===== src/rtl/vga_scanout.sv =====
// VGA scan-out controller: pixel timing, scaled frame-buffer addressing,
// border handling and colour expansion, with sync/blank aligned to RGB.
module vga_scanout #(
    parameter int ColorBits   = 3,
    parameter int OutBits     = 8,
    parameter int ImageWidth  = 10,
    parameter int ImageHeight = 5,
    parameter int ScaleX      = 64,
    parameter int ScaleY      = 96,
    parameter int XBits       = 9,
    parameter int YBits       = 8,
    parameter int PixelDiv    = 2,
    parameter int HActive     = 640,
    parameter int HFront      = 16,
    parameter int HSync       = 96,
    parameter int HBack       = 48,
    parameter int VActive     = 480,
    parameter int VFront      = 10,
    parameter int VSync       = 2,
    parameter int VBack       = 33
) (
    input  logic                 clk,
    input  logic                 reset,
    output logic [XBits-1:0]     XRead,
    output logic [YBits-1:0]     YRead,
    input  logic [ColorBits-1:0] readValueMemory,
    output logic                 hsync,
    output logic                 vsync,
    output logic                 blank,
    output logic [OutBits-1:0]   red,
    output logic [OutBits-1:0]   green,
    output logic [OutBits-1:0]   blue,
    output logic                 clkVGA,
    output logic                 frameStart
);

    localparam int HTotal = HActive + HFront + HSync + HBack;
    localparam int VTotal = VActive + VFront + VSync + VBack;
    localparam int HW     = $clog2(HTotal + 1);
    localparam int VW     = $clog2(VTotal + 1);
    localparam int DW     = $clog2(PixelDiv);
    localparam int SXW    = $clog2(ScaleX + 1);
    localparam int SYW    = $clog2(ScaleY + 1);
    localparam int FW     = ColorBits / 3;
    localparam int Rep    = (OutBits + FW - 1) / FW;
    localparam int RepW   = Rep * FW;

    localparam logic [DW-1:0]    DivLast = DW'(PixelDiv - 1);
    localparam logic [DW-1:0]    DivHalf = DW'(PixelDiv / 2);
    localparam logic [HW-1:0]    HLast   = HW'(HTotal - 1);
    localparam logic [VW-1:0]    VLast   = VW'(VTotal - 1);
    localparam logic [HW-1:0]    HAct    = HW'(HActive);
    localparam logic [VW-1:0]    VAct    = VW'(VActive);
    localparam logic [HW-1:0]    HSyncS  = HW'(HActive + HFront);
    localparam logic [HW-1:0]    HSyncE  = HW'(HActive + HFront + HSync);
    localparam logic [VW-1:0]    VSyncS  = VW'(VActive + VFront);
    localparam logic [VW-1:0]    VSyncE  = VW'(VActive + VFront + VSync);
    localparam logic [SXW-1:0]   SxLast  = SXW'(ScaleX - 1);
    localparam logic [SYW-1:0]   SyLast  = SYW'(ScaleY - 1);
    localparam logic [XBits-1:0] XLim    = XBits'(ImageWidth);
    localparam logic [XBits-1:0] XMax    = XBits'(ImageWidth - 1);
    localparam logic [YBits-1:0] YLim    = YBits'(ImageHeight);
    localparam logic [YBits-1:0] YMax    = YBits'(ImageHeight - 1);

    logic [DW-1:0]    div;
    logic [DW-1:0]    div_next;
    logic             tick;
    logic [HW-1:0]    h;
    logic [VW-1:0]    v;
    logic [SXW-1:0]   xs;
    logic [SYW-1:0]   ys;
    logic [XBits-1:0] x;
    logic [YBits-1:0] y;
    logic [XBits-1:0] x_sat;
    logic [YBits-1:0] y_sat;
    logic             h_last;
    logic             v_last;
    logic             h_act;
    logic             v_act;
    logic             inside0;
    logic             border0;
    logic             hs0;
    logic             vs0;
    logic             hs1;
    logic             vs1;
    logic             in1;
    logic             bd1;
    logic [RepW-1:0]  rep_r;
    logic [RepW-1:0]  rep_g;
    logic [RepW-1:0]  rep_b;

    // Stage-0 decode: tick, window flags, saturated addresses, colour fan-out
    always_comb begin
        tick     = (div == DivLast);
        div_next = tick ? '0 : div + 1'b1;
        h_last   = (h == HLast);
        v_last   = (v == VLast);
        h_act    = (h < HAct);
        v_act    = (v < VAct);
        inside0  = h_act && v_act;
        border0  = inside0 && ((x >= XLim) || (y >= YLim));
        x_sat    = (x >= XLim) ? XMax : x;
        y_sat    = (y >= YLim) ? YMax : y;
        hs0      = !((h >= HSyncS) && (h < HSyncE));
        vs0      = !((v >= VSyncS) && (v < VSyncE));
        rep_r    = {Rep{readValueMemory[ColorBits-1 -: FW]}};
        rep_g    = {Rep{readValueMemory[ColorBits-FW-1 -: FW]}};
        rep_b    = {Rep{readValueMemory[FW-1:0]}};
    end

    assign frameStart = tick && (h == '0) && (v == '0);

    // Pixel divider and mid-pixel DAC clock
    always_ff @(posedge clk or posedge reset) begin
        if (reset) begin
            div    <= '0;
            clkVGA <= 1'b0;
        end else begin
            div    <= div_next;
            clkVGA <= (div_next >= DivHalf);
        end
    end

    // Raster position counters
    always_ff @(posedge clk or posedge reset) begin
        if (reset) begin
            h <= '0;
            v <= '0;
        end else if (tick) begin
            if (h_last) begin
                h <= '0;
                v <= v_last ? '0 : v + 1'b1;
            end else begin
                h <= h + 1'b1;
            end
        end
    end

    // Scaled address sub-counters; counts stop at the image edge
    always_ff @(posedge clk or posedge reset) begin
        if (reset) begin
            x  <= '0;
            xs <= '0;
            y  <= '0;
            ys <= '0;
        end else if (tick) begin
            if (h_last) begin
                x  <= '0;
                xs <= '0;
                if (v_last) begin
                    y  <= '0;
                    ys <= '0;
                end else if (v_act) begin
                    if (ys == SyLast) begin
                        ys <= '0;
                        if (y < YLim) y <= y + 1'b1;
                    end else begin
                        ys <= ys + 1'b1;
                    end
                end
            end else if (h_act) begin
                if (xs == SxLast) begin
                    xs <= '0;
                    if (x < XLim) x <= x + 1'b1;
                end else begin
                    xs <= xs + 1'b1;
                end
            end
        end
    end

    // Stage 1: present the address to memory, carry the flags along
    always_ff @(posedge clk or posedge reset) begin
        if (reset) begin
            XRead <= '0;
            YRead <= '0;
            hs1   <= 1'b1;
            vs1   <= 1'b1;
            in1   <= 1'b0;
            bd1   <= 1'b0;
        end else if (tick) begin
            XRead <= x_sat;
            YRead <= y_sat;
            hs1   <= hs0;
            vs1   <= vs0;
            in1   <= inside0;
            bd1   <= border0;
        end
    end

    // Stage 2: sample memory data, drive all video outputs together
    always_ff @(posedge clk or posedge reset) begin
        if (reset) begin
            hsync <= 1'b1;
            vsync <= 1'b1;
            blank <= 1'b0;
            red   <= '0;
            green <= '0;
            blue  <= '0;
        end else if (tick) begin
            hsync <= hs1;
            vsync <= vs1;
            blank <= in1;
            if (in1 && !bd1) begin
                red   <= rep_r[RepW-1 -: OutBits];
                green <= rep_g[RepW-1 -: OutBits];
                blue  <= rep_b[RepW-1 -: OutBits];
            end else begin
                red   <= '0;
                green <= '0;
                blue  <= '0;
            end
        end
    end

endmodule


===== config.mk =====
export PLATFORM = asap7
export DESIGN_NAME = vga_scanout
export DESIGN_NICKNAME = d
export VERILOG_FILES = /design/src/rtl/vga_scanout.sv
export SDC_FILE = /design/constraint.sdc
export NUM_CORES = 1
export LEC_CHECK = 0
export BUFFER_PORTS_ARGS = -buffer_cell BUFx2_ASAP7_75t_R
export CORE_MARGIN = 1.5
export CORE_UTILIZATION = 33
export CORNER = BC
export DETAILED_ROUTE_END_ITERATION = 10
export MAX_ROUTING_LAYER = M5
export PLACE_DENSITY_LB_ADDON = 0.3
export REMOVE_ABC_BUFFERS = 1
export SYNTH_ARGS = -nofsm -noshare
export SYNTH_HDL_FRONTEND = slang
export SYNTH_SLANG_ARGS = --single-unit

===== constraint.sdc =====
# times in ps, capacitances in fF
create_clock -name clk -period 250 [get_ports clk]
set_clock_uncertainty 10 [all_clocks]
set_input_delay 25 -clock clk [delete_from_list [all_inputs] [get_ports clk]]
set_output_delay 25 -clock clk [all_outputs]
set_load 3 [all_outputs]

==> flow_results.org, run 1 <==
** Placed design
- Placement Cell Area :: 61.41 µm²
- In this run the tool buffered the top-level ports with 40 buffer cells.
- The wire-length estimate of the detail-placed layout is about 800 µm.
- Routability-driven placement congestion ratio :: 0.6061
- Placement Setup Slack :: 32.67 ps

** Timing
- Setup slack of the critical path after layout :: around 5.8 ps
- At the pin with the least slew margin, the transition time is between 100 and 150 ps.
- Based on the critical path, the design can be clocked at up to 4094 MHz.
- Unrepaired setup endpoints after global routing :: no
- Final max-slew violation count :: 0
- In the finished design, the share of the clock period the worst path needs comes to 97.69%.
- Final count of negative-setup-slack endpoints :: 0
- The total count of hold-check failures in the final report was 0.
- The smallest clock period supported by the final layout is computed as 244.2 ps.
- Max-slew headroom at the worst pin :: 68.65%
- Worst hold margin :: 9.067 ps

** Worst setup path
- CP Launch Type :: flip-flop
- Cell family with the largest share of critical-path delay :: simple AND/OR/NAND/NOR gates
- In this run the critical register-to-register path is captured at y[5]$_DFFE_PP0P_.
- Ordered cell list for the critical path :: BUFx3, AND4x1, AND5x1, AND4x1, BUFx2
- Number of cells traversed by the worst register-to-register path :: 5
- In this run the register-to-register setup slack is 27 ps.
- The worst setup path is captured at an output pin.
- Cell seen most often among critical-path stages :: AND4x1
- Worst EP arrival :: 209 ps
- Critical Setup Path Class :: reg2out
- Sum of buffers and inverters on the critical path :: 2
- Of all nets on the critical path, the largest fanout is 7.
- Critical-path cell with the highest stage delay :: DFFASRHQNx1
- Largest stage delay on the critical path :: 45 ps
- Reg-to-reg critical path startpoint :: v[3]$_DFFE_PP0P_
- Critical path required time :: 215 ps

** Detailed routing
- Routed wl M4 :: 64 µm
- Routed wire per std cell :: 1.796 µm
- Detailed routing placed a total of 527 µm of wire on M3.
- The routed design has 1056 µm of wire.
- The count of nets left with antenna violations once routing finished came out at 0.
- The detailed router finished its first iteration with 114 violations.
- M2 Routed Length :: 429 µm
- The pre-antenna-repair detailed-routing pass consisted of 4 iterations.
- Via density per instance :: ~6.4
- The routed layout has 3771 vias.
- DRC errors left :: 0

** Die
- Y dimension of the die :: 15.81 µm
- In this run the count of I/O pins placed on the die edge is just over 50.
- Total die area :: between 200 and 250 µm²
- Measured along the x axis, the die boundary spans ~16 µm.
- Once the floorplan was initialized, standard cells occupied between 30 and 40% of the core.
- Core Region :: between 150 and 200 µm²
- After floorplanning, the core was divided into 46 placement rows.

** Layout
- Layout Utilization :: 40.42%
- The library cells used most frequently in the layout, excluding fill and tap cells, are 69 x DFFASRHQNx1, 69 x TIEHIx1, 48 x BUFx2, 47 x INVx1, 24 x AO21x1.
- The post-route netlist has 27.22% of its cells at a drive strength greater than 1.
- Number of fill cells in the layout :: 804
- Post-route standard cell area excluding fillers :: around 64 µm²
- Antenna diode count :: 0
- Area growth syn-to-layout :: 18.18%
- At the end of the flow, the number of nets in the layout was 496.

** Worst hold path
- In this run the worst hold path is classified as in2async.

** Clock tree
- The clock passes through at most 2 buffers.
- Reg clk slew, reported paths :: 19 ps
- CTS saw 69 sinks.
- Resized Gates After CTS :: 0
- For the worst-skew pair, the clock arrives at the later sink with an insertion delay of 47 ps.
- The clock tree synthesis step divided the H-tree into 3 levels.
- TritonCTS built the clock tree.
- Root cell of the clock tree :: BUFx4
- Counting the buffers created by CTS gives 9.

** Synthesis
- Adder-cell share of the synthesized area :: 0%
- Synthesis produced 379 cells.
- Xor/xnor share of the synthesized area :: 3.555%
- After synthesis, the netlist uses 35 different library cells.
- For this run, the register share of the synthesized area comes to 48.32%.
- Synthesis inferred between 60 and 70 register bits.
- Compound-gate portion of the synthesized area :: 13.98%
- After Yosys synthesis, and, or, nand and nor cells account for 23.78% of the synthesized area.
- Dividing the synthesized area by the synthesized cell count gives 0.1428 µm².
- In this run the cell area of the synthesized design comes to 54.14 µm².
- Combinational family with the most area after synthesis :: simple AND/OR/NAND/NOR gates
- For this run, the number of Yosys warnings is 1.

** Global routing
- For this run, the total global-route usage over all layers was measured as 6.877%.
- The number of global-route vias before repair is 3328.
- Entering global routing, the biggest net connects 29 pins.
- Global routing finished with a remaining overflow of 0.
- First-pass GRT wire length :: 1678 µm

** Flow run
- Maximum Capacitance Violations :: 0

** Pwr
- Worst VDD drop :: 3385 µV
- In this run the power density over the cells is 9732 nW/µm².
- Reported leakage power :: 31.87 nW

** Outcome
- The run finished with clean final reports.
==> registers in the layout, indices dropped and copies added, names as in the netlist <==
register and count:
in1 1, hsync 1, ys 7, blue 1
h 10, vsync 1, green 1, red 1
YRead 3, xs 7, x 9, blank 1
XRead 4, y 8, clkVGA 1, v 10
vs1 1, bd1 1, hs1 1
==> layer usage <==
layer	vias to the layer above	global-route usage, %	part of all wire [%]
M1	1412	-	-
M2	2132	12.23	41
M3	185	10.40	50
M4	42	1.108	6.1
M5	0	2.082	3.2
M6	0	-	0
M7	-	-	0
==> power by group <==
part / internal, mW / total, mW / switching (mW)
Clock: 0.167 / 0.325 / 0.158
Combinational: 0.0122 / 0.0474 / 0.0352
Sequential: 0.250 / 0.250 / 0.000313
Total: 0.429 / 0.623 / 0.193
==> synth_stat cells, drive strengths merged <==
library cell | instances | share of area, %
DFFASRHQN | 69 | 48
XNOR2 | 5 | 1.5
INV | 48 | 3.9
OR5 | 4 | 0.86
AO22 | 3 | 0.73
AOI21 | 6 | 1.3
NOR2 | 23 | 3.7
AND3 | 22 | 3.6
OR4 | 10 | 1.9
TIELO | 1 | 0.081
XOR2 | 7 | 2.1
AND4 | 12 | 2.3
BUF | 44 | 6.3
OAI21 | 12 | 2.6
OR2 | 6 | 0.97
OA21 | 10 | 1.9
AOI22 | 2 | 0.54
TIEHI | 1 | 0.081
AOI211 | 2 | 0.65
AO21 | 24 | 3.9
AO32 | 8 | 1.7
OR3 | 16 | 2.6
AO221 | 1 | 0.27
OA211 | 2 | 0.43
AND2 | 15 | 2.4
NOR3 | 2 | 0.59
NAND2 | 14 | 2.3
NAND3 | 1 | 0.30
AND5 | 9 | 2.3
==> area by class of cell <==
| class | instances | area (µm²) | share of cell area [%] |
|---|---|---|---|
| clock buffers | 12 | 1.560 | 2.438 |
| multi-input cells | 216 | 22.37 | 34.96 |
| tie cells | 79 | 3.455 | 5.401 |
| well taps | 92 | 2.683 | 4.193 |
| flip-flops and latches | 69 | 26.16 | 40.88 |
| repair buffers | 68 | 5.307 | 8.295 |
| clock inverters | 4 | 0.3353 | 0.5242 |
| inverters | 48 | 2.114 | 3.304 |
==> per-stage QoR <==
| stage | cells | setup TNS, ps | power (mW) |
|---|---|---|---|
| after floorplan | 412 | -28.29 | 0.2885 |
| after global placement | 563 | 0 | 0.3019 |
| after detailed placement | 563 | 0 | 0.3024 |
| after CTS | 587 | 0 | 0.6298 |
| after global routing | 588 | 0 | 0.6480 |
| final | 588 | 0 | 0.6226 |
==> worst reg2reg max path: stages, from the launching register on <==
cell,delay [ps]
DFFASRHQNx1,60
NOR3x1,31
AO32x1,36
AND3x1,27
AND3x1,31
NOR2x1,14
==> cells by family after synthesis <==
| family | after synthesis |
|---|---|
| XOR/XNOR | 12 |
| AO/OA/AOI/OAI | 70 |
| buffers and inverters | 92 |
| other | 2 |
| flip-flops | 69 |
| AND/OR/NAND/NOR | 134 |
==> repair_timing <==
| item | in CTS | in global routing |
|---|---|---|
| setup endpoints to repair | 0 | 1 |
| endpoints found under the hold margin | 24 | 0 |
| hold buffers | 8 | 0 |
| setup buffers | 0 | 1 |
==> how the worst max path moves through the flow <==
stage                startpoint          endpoint  slack, ps  depth (start not counted)
6_report       h[7]$_DFFE_PP0P_        frameStart          6                          5
3_5_place_dp   h[8]$_DFFE_PP0P_  y[2]$_DFFE_PP0P_         33                          5
2_1_floorplan  clkVGA$_DFF_PP0_        frameStart        -21                          3
3_3_place_gp   v[3]$_DFFE_PP0P_  y[3]$_DFFE_PP0P_         34                          5
5_1_grt        h[7]$_DFFE_PP0P_        frameStart        0.1                          5
4_1_cts        clkVGA$_DFF_PP0_        frameStart          3                          5
(Power assumes the default switching activity.)
==> inputs of run 2 (changes only) <==
SETUP_SLACK_MARGIN = 20.0   (was unset)
==> flow_results.org, run 2 (synthesized netlist as in run 1, its figures left out) <==
** Outcome
- The run finished with clean final reports.

** Clock tree
- Total clock sinks :: 69
- CTS tree :: done
- TritonCTS created 9 clock buffers.
- Clock Latency Late Sink :: 47 ps
- In this run the deepest clock path goes through 2 buffers.
- Clock tree synthesis selected as its root buffer the cell BUFx4.
- After clock tree synthesis, the clock-pin slew on the worst setup and hold paths is 18 ps.
- The H-tree generated during clock tree synthesis spans 3 levels.

** Pwr
- The clock network accounts for 52.2% of the total power.
- Relative contribution of sequential cells to total power :: 40.2%
- Reported net switching power :: ~190 µW
- Combinational power share :: under 10%
- In this run the power density over the cells is 9584 nW/µm².
- Total power :: 622.6 µW
- Worst VDD drop :: 3384 µV
- In this run switching power makes up 31.06% of total power.
- In this run the static leakage power is 33.37 nW.
- The internal portion of the total power is 429.2 µW.

** Detailed routing
- Across all layers, the routed design uses 3813 vias.
- Number of iterations in the first detailed-routing pass :: 3
- Routed wire per std cell :: 1.821 µm
- DRC errors left :: 0
- The detail route stage leaves a number of antenna-violating nets equal to 0.
- Using the TritonRoute via totals, the vias-per-cell ratio works out to 6.376.
- After detailed routing, the wire length on M2 is between 400 and 500 µm.
- Routed wire length :: 1089 µm
- Routed wl M4 :: 67 µm
- Routed length on M3 :: 549 µm
- Initial DRC Count :: 100

** Layout
- Fill cells in the final layout number 805.
- For this run, the post-layout net count is 506.
- The post-route netlist has 28.66% of its cells at a drive strength greater than 1.
- Layout Utilization :: 41.05%
- The area growth from synthesis to layout is 20.01%.
- The multi-input combinational cells in the finished layout cover a total of 22.48 µm².
- Antenna diode count :: 0
- The largest registers in the layout are h (10), v (10), x (9).
- Commonest cells after routing, fill and taps aside :: 69 x DFFASRHQNx1, 69 x TIEHIx1, 48 x BUFx2, 47 x INVx1, 29 x BUFx3
- Register area :: about 26 µm²

** Global routing
- Tot GR Track Use :: 7.026%
- Vias in the first global route :: 3396
- Global routing finished with a remaining overflow of 0.
- First-pass GRT wire length :: between 1500 and 2000 µm
- Maximum number of pins on one net before global-route repair :: 29

** Timing
- Final period utilization :: 92.37%
- Hold is met by roughly 9.5 ps.
- Peak clock frequency supported by timing :: 4331 MHz
- Final max-slew violation count :: 0
- At the pin with the least slew margin, the transition time is 100.2 ps.
- After layout, the minimum clock period comes to around 230 ps.
- Final-report hold violation count :: 0
- Max-slew headroom at the worst pin :: 68.69%
- In the final timing run, aggregate negative setup slack is 0 ps.
- Unrepaired setup endpoints after global routing :: yes
- Final count of negative-setup-slack endpoints :: 0
- Setup slack of the critical path after layout :: 19.08 ps

** Die
- The initialized floorplan defines 46 standard-cell rows.
- Total die area :: 249.9 µm²
- Measured along the y axis, the die boundary spans between 15 and 20 µm.
- Die X :: 15.81 µm
- Starting utilization of the core area :: ~34%
- Core Region :: 158.3 µm²
- Top-level port count :: 51

** Worst setup path
- For the worst setup path, the data arrival time is 196 ps.
- Largest driver fanout on the critical path :: 2
- The worst register-to-register path has a setup slack of roughly 26 ps.
- The worst setup path is launched from a flip-flop.
- Critical Path Sink Type :: output pin
- Counting cells, the worst reg-to-reg path comes to 6.
- In this run the critical register-to-register path is captured at h[9]$_DFFE_PP0P_.
- Critical path required time :: 215 ps
- Critical Setup Path Class :: reg2out
- The critical path ends at frameStart.
- In this run the critical register-to-register path is launched from clkVGA$_DFF_PP0_.
- Start point of the critical path :: h[7]$_DFFE_PP0P_

** Worst hold path
- The tightest min-delay check is of the in2async type.

** Placed design
- Routability-driven placement finished with a final weighted congestion of 0.6061.
- The count of buffers added on input and output ports is 40.
- Post-DP HPWL :: 795.3 µm
- Placement Setup Slack :: 32.67 ps

** Flow run
- Max-cap violations in this run came to 0.
## run 2: how the worst min path moves through the flow
stage | endpoint | slack (ps) | cells after the start
after global routing | green[6]$_DFFE_PP0P_ | 7 | 4
after floorplan | x[6]$_DFFE_PP0P_ | 25 | 1
after global placement | x[6]$_DFFE_PP0P_ | 28 | 1
after CTS | green[6]$_DFFE_PP0P_ | 9 | 4
final | XRead[3]$_DFFE_PP0P_ | 10 | 4
after detailed placement | x[6]$_DFFE_PP0P_ | 28 | 1
## run 2: final cells by class
type / instances / area share (%)
clock inverter: 4 / 0.5162
timing repair buffer: 78 / 9.515
inverter: 48 / 3.254
clock buffer: 12 / 2.401
tie: 79 / 5.319
sequential: 69 / 40.26
tap: 92 / 4.129
multi-input combinational: 216 / 34.61
## run 2: what timing repair did
item                                   4_1_cts  5_1_grt
setup buffers                                8        2
hold buffers                                 8        0
endpoints found under the hold margin       24        0
cloned                                       1        0
pin swaps                                    3        0
gates resized for setup                      1        2
setup endpoints to repair                    2        4
## run 2: stage by stage
stage,std cells,cell area [µm²]
after CTS,596,64.68
after detailed placement,563,61.41
after floorplan,412,54.08
after global routing,598,64.97
final,598,64.97
after global placement,563,61.41
## run 2: routing by layer
metal	global-route usage, %	up-vias	part of all wire, %
M1	-	1432	-
M2	12.29	2162	40
M3	10.86	179	50
M4	1.093	40	6.2
M5	2.082	0	3.1
M6	-	0	0
M7	-	-	0
## run 2: power by group through the flow
stage / clock [mW] / combinational (mW) / sequential [mW]
2_1_floorplan: 0 / 0.0304 / 0.258
3_3_place_gp: 0 / 0.0442 / 0.258
3_5_place_dp: 0 / 0.0446 / 0.258
4_1_cts: 0.332 / 0.0473 / 0.250
5_1_grt: 0.347 / 0.0507 / 0.250
6_report: 0.325 / 0.0474 / 0.250
## run 2: worst max-delay path: stages, from the launching register on
cell	delay, ps
DFFASRHQNx1	45
BUFx3	16
AND4x1	19
AND5x1	29
AND4x1	23
BUFx3	16
